**config.mk**
```make
export PLATFORM = asap7
export DESIGN_NAME = cabac_bitstream_buffer
export DESIGN_NICKNAME = d
export VERILOG_FILES = /design/src/rtl/cabac_bitstream_buffer.sv
export SDC_FILE = /design/constraint.sdc
export NUM_CORES = 1
export LEC_CHECK = 0
export ABC_CLOCK_PERIOD_IN_PS = 310
export BUFFER_PORTS_ARGS = -buffer_cell BUFx2_ASAP7_75t_R
export CAP_MARGIN = 20
export CORE_MARGIN = 1
export CORE_UTILIZATION = 56
export CORNER = BC
export CTS_CLUSTER_DIAMETER = 20
export DETAILED_ROUTE_END_ITERATION = 10
export PLACE_DENSITY = 0.79
export REMOVE_ABC_BUFFERS = 1
export SLEW_MARGIN = 10
export SYNTH_ARGS = -nofsm -noshare
export SYNTH_HDL_FRONTEND = slang
export SYNTH_SLANG_ARGS = --single-unit
```
**constraint.sdc**
```tcl
# times in ps, capacitances in fF
create_clock -name clk -period 310 [get_ports clk]
set_input_delay 15.5 -clock clk [delete_from_list [all_inputs] [get_ports clk]]
set_output_delay 15.5 -clock clk [all_outputs]
set_load 5 [all_outputs]
```
**src/rtl/cabac_bitstream_buffer.sv**
```systemverilog
// Bitstream shift buffer between the byte reader and the CABAC arithmetic engine.
// Fetches words on demand into an MSB-aligned buffer and serves 1..MAX_RD bit reads.
module cabac_bitstream_buffer #(
  parameter int unsigned WORD_W = 8,
  parameter int unsigned BUF_W  = 32,
  parameter int unsigned MAX_RD = 9
) (
  input  logic              clk,
  input  logic              rst,
  output logic              fetch_req,
  input  logic [WORD_W-1:0] in_data,
  input  logic              in_valid,
  input  logic              in_eof,
  input  logic              rd_req,
  input  logic [3:0]        rd_nbits,
  output logic [MAX_RD-1:0] rd_data,
  output logic              rd_valid,
  output logic              rd_underflow,
  output logic [5:0]        bits_avail
);

  localparam int unsigned     CntW     = $clog2(BUF_W + 1);
  // Fetch only while a whole word still fits, so the fill count can never exceed BUF_W.
  localparam logic [CntW-1:0] FetchThr = CntW'(BUF_W - WORD_W);
  localparam logic [CntW-1:0] WordCnt  = CntW'(WORD_W);
  localparam logic [CntW-1:0] BufCnt   = CntW'(BUF_W);

  typedef enum logic [1:0] {StIdle, StReq, StWait} state_e;

  state_e            state_q, state_d;
  logic [BUF_W-1:0]  sbuf_q, sbuf_d;
  logic [CntW-1:0]   count_q, count_d;
  logic              eof_seen_q, eof_seen_d;
  logic [MAX_RD-1:0] rd_data_q, rd_data_d;
  logic              rd_valid_q, rd_valid_d;
  logic              rd_underflow_q, rd_underflow_d;

  logic              rd_short;
  logic              rd_fire;
  logic              append;
  logic [CntW-1:0]   nbits_ext;
  logic [CntW-1:0]   cnt_post_rd;
  logic [BUF_W-1:0]  buf_post_rd;
  logic [BUF_W-1:0]  word_aligned;
  logic [MAX_RD-1:0] rd_window;
  logic [3:0]        rd_shift;

  // Read decode: a read fires when enough bits exist or EOF forces zero padding.
  always_comb begin
    nbits_ext = CntW'(rd_nbits);
    rd_short  = (count_q < nbits_ext);
    // rd_valid_q blocks evaluation so the engine can retire or replace its request.
    rd_fire   = rd_req && !rd_valid_q && (!rd_short || eof_seen_q);
    rd_window = sbuf_q[BUF_W-1 -: MAX_RD];
    rd_shift  = 4'(MAX_RD) - rd_nbits;
  end

  // Buffer datapath: consume first, then append at the post-consume fill level.
  always_comb begin
    buf_post_rd    = sbuf_q;
    cnt_post_rd    = count_q;
    rd_valid_d     = 1'b0;
    rd_underflow_d = 1'b0;
    rd_data_d      = rd_data_q;
    eof_seen_d     = eof_seen_q;
    if (rd_fire) begin
      // Bits below the fill level are always zero, so a short read pads with zeros.
      buf_post_rd    = sbuf_q << rd_nbits;
      cnt_post_rd    = rd_short ? '0 : (count_q - nbits_ext);
      rd_valid_d     = 1'b1;
      rd_underflow_d = rd_short;
      rd_data_d      = rd_window >> rd_shift;
    end
    append       = (state_q == StWait) && in_valid;
    word_aligned = {in_data, {(BUF_W - WORD_W){1'b0}}} >> cnt_post_rd;
    sbuf_d       = append ? (buf_post_rd | word_aligned) : buf_post_rd;
    count_d      = append ? (cnt_post_rd + WordCnt) : cnt_post_rd;
    if ((state_q == StWait) && !in_valid && in_eof) begin
      eof_seen_d = 1'b1;
    end
  end

  // Fetch FSM next-state: at most one outstanding request to the reader.
  always_comb begin
    state_d = state_q;
    case (state_q)
      StIdle: begin
        if (!eof_seen_q && (count_q <= FetchThr)) begin
          state_d = StReq;
        end
      end
      StReq:  state_d = StWait;
      StWait: begin
        if (in_valid || in_eof) begin
          state_d = StIdle;
        end
      end
      default: state_d = StIdle;
    endcase
  end

  // Fetch FSM output: request pulse lasts exactly the one REQ cycle.
  always_comb begin
    fetch_req = (state_q == StReq);
  end

  // State registers with synchronous reset; reset abandons any outstanding fetch.
  always_ff @(posedge clk) begin
    if (rst) begin
      state_q        <= StIdle;
      sbuf_q         <= '0;
      count_q        <= '0;
      eof_seen_q     <= 1'b0;
      rd_data_q      <= '0;
      rd_valid_q     <= 1'b0;
      rd_underflow_q <= 1'b0;
    end else begin
      state_q        <= state_d;
      sbuf_q         <= sbuf_d;
      count_q        <= count_d;
      eof_seen_q     <= eof_seen_d;
      rd_data_q      <= rd_data_d;
      rd_valid_q     <= rd_valid_d;
      rd_underflow_q <= rd_underflow_d;
    end
  end

  assign rd_data      = rd_data_q;
  assign rd_valid     = rd_valid_q;
  assign rd_underflow = rd_underflow_q;
  assign bits_avail   = 6'(count_q);

  // The fetch threshold makes overflow unreachable; flag it if it ever happens.
  a_no_overflow: assert property (@(posedge clk) disable iff (rst) count_q <= BufCnt);

endmodule

```
==> impl_metrics.toml, run 1 <==
[status]
status = "completed"

[setup_path]
worstPathRequired_ps = 357
critPathMaxFanout = 39
criticalPathCategory = "register to register"
cp-end-kind = "register"
rr_worst_depth = 10
reg2reg_from = "bits_avail[0]"
r2r_slack_ps = 6
r2r_end = "sbuf_q[29]"
critPathLaunch = "bits_avail[0]"
cp-start-kind = "register"
crit_arrival_ps = 351

[final_layout]
diodes = 0
final_cell_mix = "OA211x2 (77), AO21x1 (62), INVx1 (60)"
fill_cells = 718
area_growth_pct = 5.574
post-route-util_pct = 60.41
multiInputGateArea_um2 = 52.09
drive_above_1_share_pct = 40.09
seq_area_um2 = 15.16
final_nets = 709
final_common_cell = "OA211x2"

[hold_path]
hold_depth = 4
hp-start = "rst"
whs_endpoint = "sbuf_q[0]"
hp-class = "input pin to register"

[route]
drc = 0
wl_per_cell_um = 2.379
wl_m4_um = 219
vias = 6610
drt_iter0_drc = 192
routed_wirelength_um = 1844
m3_length_um = 962
viasPerCell = 8.529
drt_pre_antenna_iters = 4
antenna_left = 0
topRoutingLayerUsed = "M5"
m2_length_um = 607

[clock_tree]
insertion_delay_ps = 47
h-tree-depth = 2
clock-sinks = 52
cts_buffers = 5
cts_root_buf = "BUFx4"
cts_tree = "done"
path_clk_slew_ps = 24
clockBufferDepth = 2

[global_routing]
grt_pass1_vias = 5857
grt_use_total_pct = 12.35
grt-ovfl-total = 0
grt_first_pass_wirelength_um = 2888
grt_max_degree = 81

[sta]
rsz0062_at_grt = "false"
worst_pin_slew_ps = 161.9
fin_worst_skew_ps = 3.716
hold_viol = 0
fmax_mhz = 3290
fin_setup_tns_ps = 0
fin_crit_ps = 304.0
slew_violations = 0
relSlewSlack_pct = 49.42
finalSetupViolations = 0
finalCritPeriodShare_pct = 98.06

[power_and_ir_drop]
power.density_mw_per_mm2 = 9860
p_comb_share_pct = 39.0
switching_share_pct = 34.93
power_mw = 0.7733
p_switching_mw = 0.2701
p_clk_share_pct = 23.5
total_leakage_power_nw = 55.39
internal-power_mw = 0.5031
ir_drop_uv = 3915
seqPwrFrac_pct = 37.5

[die]
die-area_um2 = 182.7
die_w_um = 13.52
pin_count = 35
start_util_pct = 57.22
fp.coreArea_um2 = 129.8
die_y_um = 13.52
rows = 42

[flow_run]
maxCapViolations = 0

[synthesis]
synthArstFlopShare_pct = 0
yosysWarnings = 1
ys_seq_area_share_pct = 20.41
syn_inst = 679
yosysUniqueCellTypes = 35
netlist_area_um2 = 74.29
synth-main-ff-cell = "DFFHQNx1"
syn_area_per_cell_um2 = 0.1094
synth-seq-cells = 52

[placement]
port_buffers = 34
routabilityCongestion = 0.6576
hpwlAfterDp_um = 1390
## power groups by stage
| stage | Combinational (mW) | Clock, mW | Sequential (mW) |
|---|---|---|---|
| after floorplan | 0.233 | 0 | 0.298 |
| after global placement | 0.292 | 0 | 0.300 |
| after detailed placement | 0.295 | 0 | 0.300 |
| after CTS | 0.297 | 0.182 | 0.290 |
| after global routing | 0.311 | 0.188 | 0.291 |
| final | 0.302 | 0.182 | 0.290 |
## cell usage after synthesis, types with 15 or more instances
| cell type | count | share of area, % |
|---|---|---|
| OAI21x1 | 19 | 3.0 |
| INVx1 | 60 | 3.5 |
| AO32x1 | 16 | 2.5 |
| DFFHQNx1 | 52 | 20 |
| OA211x2 | 77 | 12 |
| AND3x1 | 39 | 4.6 |
| AND2x2 | 53 | 6.2 |
| NOR2x1 | 15 | 1.8 |
| BUFx2 | 52 | 5.1 |
| OA21x2 | 53 | 7.3 |
| AO21x1 | 62 | 7.3 |
| OR3x1 | 40 | 4.7 |
| NAND2x1 | 58 | 6.8 |
## critical path: stages, from the launching register on
cell and delay [ps]:
DFFHQNx1 43, NAND2x1 19, FAx1 25, MAJx2 30
OA211x2 32, OR2x2 24, BUFx6f 22, BUFx4f 32
OR3x1 24, AO32x1 22, AND2x2 14
## area by class of cell
class	count	area share (%)
timing repair buffer	61	6.321
tap	84	3.123
clock buffer	6	1.208
clock inverter	2	0.2417
sequential	52	19.33
multi-input combinational	510	66.42
inverter	60	3.346
## metal layers
| metal | up-vias | GRT usage (%) |
|---|---|---|
| M1 | 2482 | - |
| M2 | 3549 | 27.91 |
| M3 | 527 | 26.84 |
| M4 | 52 | 2.142 |
| M5 | 0 | 2.585 |
| M6 | 0 | 0 |
| M7 | - | 0 |
## flip-flops by register name, summed over array words and instances, names as in the netlist
name,count
bits_avail,6
rd_valid,1
sbuf_q,32
state_q,2
rd_data,9
eof_seen_q,1
rd_underflow,1
## logic make-up (layout without fill, tap and decap cells)
logic type / after synthesis / in the layout / synth area share (%)
and+or+nand+nor: 230 / 230 / 27.50
buffers and inverters: 117 / 129 / 9.460
adders and majority gates: 3 / 3 / 0.7262
AOI/OAI and AO/OA: 272 / 272 / 40.82
xor gates and xnor gates: 5 / 5 / 1.079
DFF: 52 / 52 / 20.41
## worst max path at each step
stage / to / slack, ps / cells after the start
finish: sbuf_q[29] / 6 / 10
global route: sbuf_q[21] / 0.6 / 10
CTS: sbuf_q[21] / 9 / 10
detailed placement: sbuf_q[21] / 8 / 10
global placement: sbuf_q[21] / 11 / 10
floorplan: sbuf_q[21] / -65 / 10
## repair_timing
item / in CTS / in global routing
gates resized for setup: 0 / 1
setup endpoints to repair: 0 / 2
hold buffers: 6 / 0
setup buffers: 0 / 0
hold endpoints to repair: 6 / 0
## stage by stage
step	area, um^2	setup slack (ps)	hold WS (ps)	std cells
3_3_place_gp	76.82	11.21	31.58	761
2_1_floorplan	69.88	-65.39	10.23	622
5_1_grt	78.43	0.5911	1.923	775
6_report	78.43	6.013	2.195	775
3_5_place_dp	76.82	7.730	32.02	761
4_1_cts	78.40	8.827	1.114	775
No activity file was read; power rests on OpenSTA's default activity.
==> inputs of run 2 (changes only) <==
- HOLD_SLACK_MARGIN: default -> 5.0
- PLACE_DENSITY: 0.79 -> default
- PLACE_DENSITY_LB_ADDON: default -> 0.1
==> impl_metrics.toml, run 2 (synthesis gave the netlist of run 1 again) <==
[final_layout]
area_growth_pct = 7.086
largest_register_ffs = 32
fill_cells = 757
final_nets = 719
instances_no_fill = 785
diodes = 0
final_common_cell = "OA211x2"
final_cell_mix = "OA211x2 (77), AO21x1 (62), INVx1 (60)"
largest_register = "sbuf_q"
drive_above_1_share_pct = 41.08

[global_routing]
grt_max_degree = 81
grt-ovfl-total = 0
grt_use_total_pct = 12.41
grt_pass1_vias = 5728
grt_first_pass_wirelength_um = 2905

[hold_path]
hp-class = "input pin to register"
hp-start = "in_data[7]"

[setup_path]
cp_cell_sequence = "NAND2x1 > FAx1 > MAJx2 > OA211x2 > OAI21x1 > BUFx3 > AO21x1 > AOI22x1 > AO22x1 > OA211x2 > OA21x2"
crit_buf_inv = 1
reg2reg_from = "bits_avail[0]"
criticalPathCategory = "register to register"
crit_top_cell = "OA211x2"
worstPathRequired_ps = 357
critPathTopFamily = "compound AO/OA/AOI/OAI gates"
crit_arrival_ps = 347
cp_slowest_cell = "DFFHQNx1"
critPathMaxFanout = 7
critPathLaunch = "bits_avail[0]"
max_stage_delay_ps = 42
cp-end-kind = "register"
cp-start-kind = "register"

[sta]
hold_viol = 0
finalSetupViolations = 0
worst_pin_slew_ps = 181.3
rsz0062_at_grt = "false"
fin_crit_ps = 300.0
slew_violations = 0
whs_ps = 9.021
relSlewSlack_pct = 43.34
fmax_mhz = 3333
fin_worst_skew_ps = 3.693
finalCritPeriodShare_pct = 96.78
setup_ws_ps = 9.991

[route]
drt_iter0_drc = 296
routed_wirelength_um = 1861
drt_pre_antenna_iters = 6
antenna_left = 0
m3_length_um = 959
vias = 6577
m2_length_um = 675
wl_per_cell_um = 2.371
viasPerCell = 8.378
drc = 0
wl_m4_um = 194
topRoutingLayerUsed = "M6"

[placement]
port_buffers = 34
post-place-cells = 766
hpwlAfterDp_um = 1393
routabilityCongestion = 0.6169
pre_cts_slack_ps = 5.507

[die]
die_w_um = 13.52
die-area_um2 = 182.7
fp.coreArea_um2 = 129.8
start_util_pct = 57.22
die_y_um = 13.52
rows = 42
pin_count = 35

[clock_tree]
path_clk_slew_ps = 25
clock-sinks = 52
clockBufferDepth = 2
insertion_delay_ps = 48
cts_root_buf = "BUFx4"
h-tree-depth = 2
cts_buffers = 5
cts_tree = "done"

[power_and_ir_drop]
ir_drop_uv = 4809
total_leakage_power_nw = 56.57
power.density_mw_per_mm2 = 9879

[status]
status = "completed"

[flow_run]
maxCapViolations = 0
-- run 2: cell types whose count changed in the layout (fill, tap and decap cells not counted), sizes merged --
cell,change
INV,-1
CKINVDC,+1
BUF,+10
-- run 2: stage by stage --
step | power, mW | TNS, ps | area [um^2] | utilization, %
after CTS | 0.7784 | 0 | 79.23 | 61.03
after detailed placement | 0.5978 | 0 | 77.26 | 59.51
after floorplan | 0.5306 | -1751 | 69.88 | -
after global routing | 0.8037 | 0 | 79.55 | 61.28
after global placement | 0.5963 | 0 | 77.26 | 59.51
final | 0.7859 | 0 | 79.55 | 61.28
-- run 2: path summary, 6_finish.rpt --
path	endpoint	slack, ps	cells after the start
worst max-delay path	sbuf_q[2]	10	11
worst min-delay path	sbuf_q[31]	9	4
worst max register to register	sbuf_q[2]	10	11
worst min register to register	rd_data[3]	42	1
-- run 2: worst register-to-register path: stages (launching register included) --
cell	delay, ps
DFFHQNx1	42
NAND2x1	20
FAx1	21
MAJx2	29
OA211x2	32
OAI21x1	27
BUFx3	25
AO21x1	19
AOI22x1	12
AO22x1	27
OA211x2	27
OA21x2	19
-- run 2: what timing repair did --
action,4_1_cts,5_1_grt
setup buffers,0,3
setup endpoints to repair,0,20
hold buffers,8,0
endpoints found under the hold margin,6,0
resized for setup,0,1
-- run 2: report_power, final --
part	switching, mW	internal [mW]	total, mW
Clock	0.101	0.0885	0.190
Sequential	0.0148	0.274	0.289
Combinational	0.161	0.146	0.307
Total	0.277	0.509	0.786
-- run 2: metal layers --
metal	global-route usage [%]	vias to the layer above
M5	1.593	2
M7	0	-
M1	-	2502
M2	29.13	3571
M3	26.16	462
M4	2.959	40
M6	0	0
-- run 2: layout make-up --
type | instances | area, um^2 | area share [%]
Sequential cell | 52 | 15.16 | 19.06
Timing Repair Buffer | 71 | 5.774 | 7.258
Clock buffer | 6 | 0.9477 | 1.191
Tap cell | 84 | 2.449 | 3.079
Clock inverter | 2 | 0.4374 | 0.5499
Inverter | 60 | 2.624 | 3.299
Multi-Input combinational cell | 510 | 52.15 | 65.56
==> inputs of run 3 (changes only) <==
- RECOVER_POWER: default -> 50
==> impl_metrics.toml, run 3 (synthesis gave the netlist of run 1 again) <==
[power_and_ir_drop]
power_mw = 0.7848
power.density_mw_per_mm2 = 9877
ir_drop_uv = 4799
internal-power_mw = 0.5080
p_clk_share_pct = 24.1
total_leakage_power_nw = 56.32
switching_share_pct = 35.27
seqPwrFrac_pct = 36.8
p_comb_share_pct = 39.1
p_switching_mw = 0.2768

[hold_path]
hold_depth = 4
whs_endpoint = "sbuf_q[31]"
hp-start = "in_data[7]"
hp-class = "input pin to register"

[die]
die_y_um = 13.52
die_w_um = 13.52
start_util_pct = 57.22
pin_count = 35
fp.coreArea_um2 = 129.8
die-area_um2 = 182.7
rows = 42

[final_layout]
post-route-util_pct = 61.21
final_cell_mix = "OA211x2 (77), AO21x1 (62), INVx1 (60)"
final_nets = 719
instances_no_fill = 785
final_common_cell = "OA211x2"
largest_register_ffs = 32
drive_above_1_share_pct = 41.08
largest_register = "sbuf_q"
area_growth_pct = 6.968
diodes = 0

[setup_path]
cp-start-kind = "register"
reg2reg_from = "bits_avail[0]"
max_stage_delay_ps = 42
crit_arrival_ps = 346
critPathTopFamily = "compound AO/OA/AOI/OAI gates"
cp_cell_sequence = "NAND2x1 > FAx1 > MAJx2 > OA211x2 > OAI21x1 > BUFx3 > AO21x1 > AOI22x1 > AO22x1 > OA211x2 > OA21x2"
cp-end-kind = "register"
cp_slowest_cell = "DFFHQNx1"
worstPathRequired_ps = 357
rr_worst_depth = 11
r2r_end = "sbuf_q[2]"
criticalPathCategory = "register to register"
critPathMaxFanout = 7
crit_buf_inv = 1
crit_top_cell = "OA211x2"
r2r_slack_ps = 11

[clock_tree]
insertion_delay_ps = 48
clockBufferDepth = 2
cts_tree = "done"
path_clk_slew_ps = 25
clock-sinks = 52
cts_root_buf = "BUFx4"
cts_buffers = 5
h-tree-depth = 2

[sta]
finalSetupViolations = 0
finalCritPeriodShare_pct = 96.51
fin_crit_ps = 299.2
fmax_mhz = 3342
hold_viol = 0
slew_violations = 0
rsz0062_at_grt = "false"
fin_worst_skew_ps = 3.816
worst_pin_slew_ps = 172.2
setup_ws_ps = 10.82
relSlewSlack_pct = 46.20

[route]
antenna_left = 0
wl_m4_um = 190
m2_length_um = 679
viasPerCell = 8.371
drt_iter0_drc = 283
drt_pre_antenna_iters = 6
routed_wirelength_um = 1862
drc = 0
m3_length_um = 964
vias = 6571
wl_per_cell_um = 2.372

[global_routing]
grt_pass1_vias = 5728
grt_first_pass_wirelength_um = 2905
grt_max_degree = 81
grt-ovfl-total = 0
grt_use_total_pct = 12.41

[placement]
hpwlAfterDp_um = 1393
port_buffers = 34
post-place-cells = 766
routabilityCongestion = 0.6169
pre_cts_slack_ps = 5.507

[flow_run]
maxCapViolations = 0

[status]
status = "completed"
run 3: changes by cell type in the layout (fill, tap and decap cells not counted):
cell and change:
BUFx3 -6, BUFx2 +6
run 3: what timing repair did:
item,CTS,global route
endpoints found under the hold margin,6,0
setup buffers,0,3
hold buffers,8,0
gates resized for setup,0,1
setup endpoints to repair,0,20
run 3: worst reg2reg max path, stage delays in order, from the launching register on:
cell	delay, ps
DFFHQNx1	42
NAND2x1	20
FAx1	21
MAJx2	29
OA211x2	32
OAI21x1	27
BUFx3	25
AO21x1	19
AOI22x1	12
AO22x1	27
OA211x2	27
OA21x2	18
run 3: per-stage QoR:
stage	instance area, um^2	hold WS (ps)	setup TNS, ps
floorplan	69.88	10.23	-1751
global route	79.46	7.139	0
global placement	77.26	33.67	0
CTS	79.23	7.609	0
finish	79.46	8.845	0
detailed placement	77.26	34.13	0
run 3: power groups by stage:
| stage | logic (mW) | registers, mW | clock network (mW) |
|---|---|---|---|
| CTS | 0.301 | 0.289 | 0.188 |
| global route | 0.317 | 0.290 | 0.196 |
| global placement | 0.297 | 0.299 | 0 |
| detailed placement | 0.299 | 0.299 | 0 |
| finish | 0.307 | 0.289 | 0.189 |
| floorplan | 0.233 | 0.298 | 0 |
run 3: worst max-delay path by stage:
stage / cells after the start / end / from
after global placement: 10 / sbuf_q[19] / bits_avail[0]
after global routing: 11 / sbuf_q[2] / bits_avail[0]
after floorplan: 10 / sbuf_q[21] / bits_avail[1]
after CTS: 11 / sbuf_q[2] / bits_avail[0]
final: 11 / sbuf_q[2] / bits_avail[0]
after detailed placement: 10 / sbuf_q[21] / bits_avail[0]
run 3: final cells by class:
type	count	area (um^2)
timing repair buffer	71	5.686
inverter	60	2.624
tap	84	2.449
clock buffer	6	0.9477
clock inverter	2	0.4374
sequential	52	15.16
multi-input combinational	510	52.15
fill	760	50.36
run 3: routing by layer:
metal  share of wire, %  up-vias  track usage, %
M1                    -     2502               -
M2                   36     3585           29.13
M3                   52      446           26.16
M4                   10       38           2.959
M5                  1.5        0           1.593
M6                    0        0               0
M7                    0        -               0
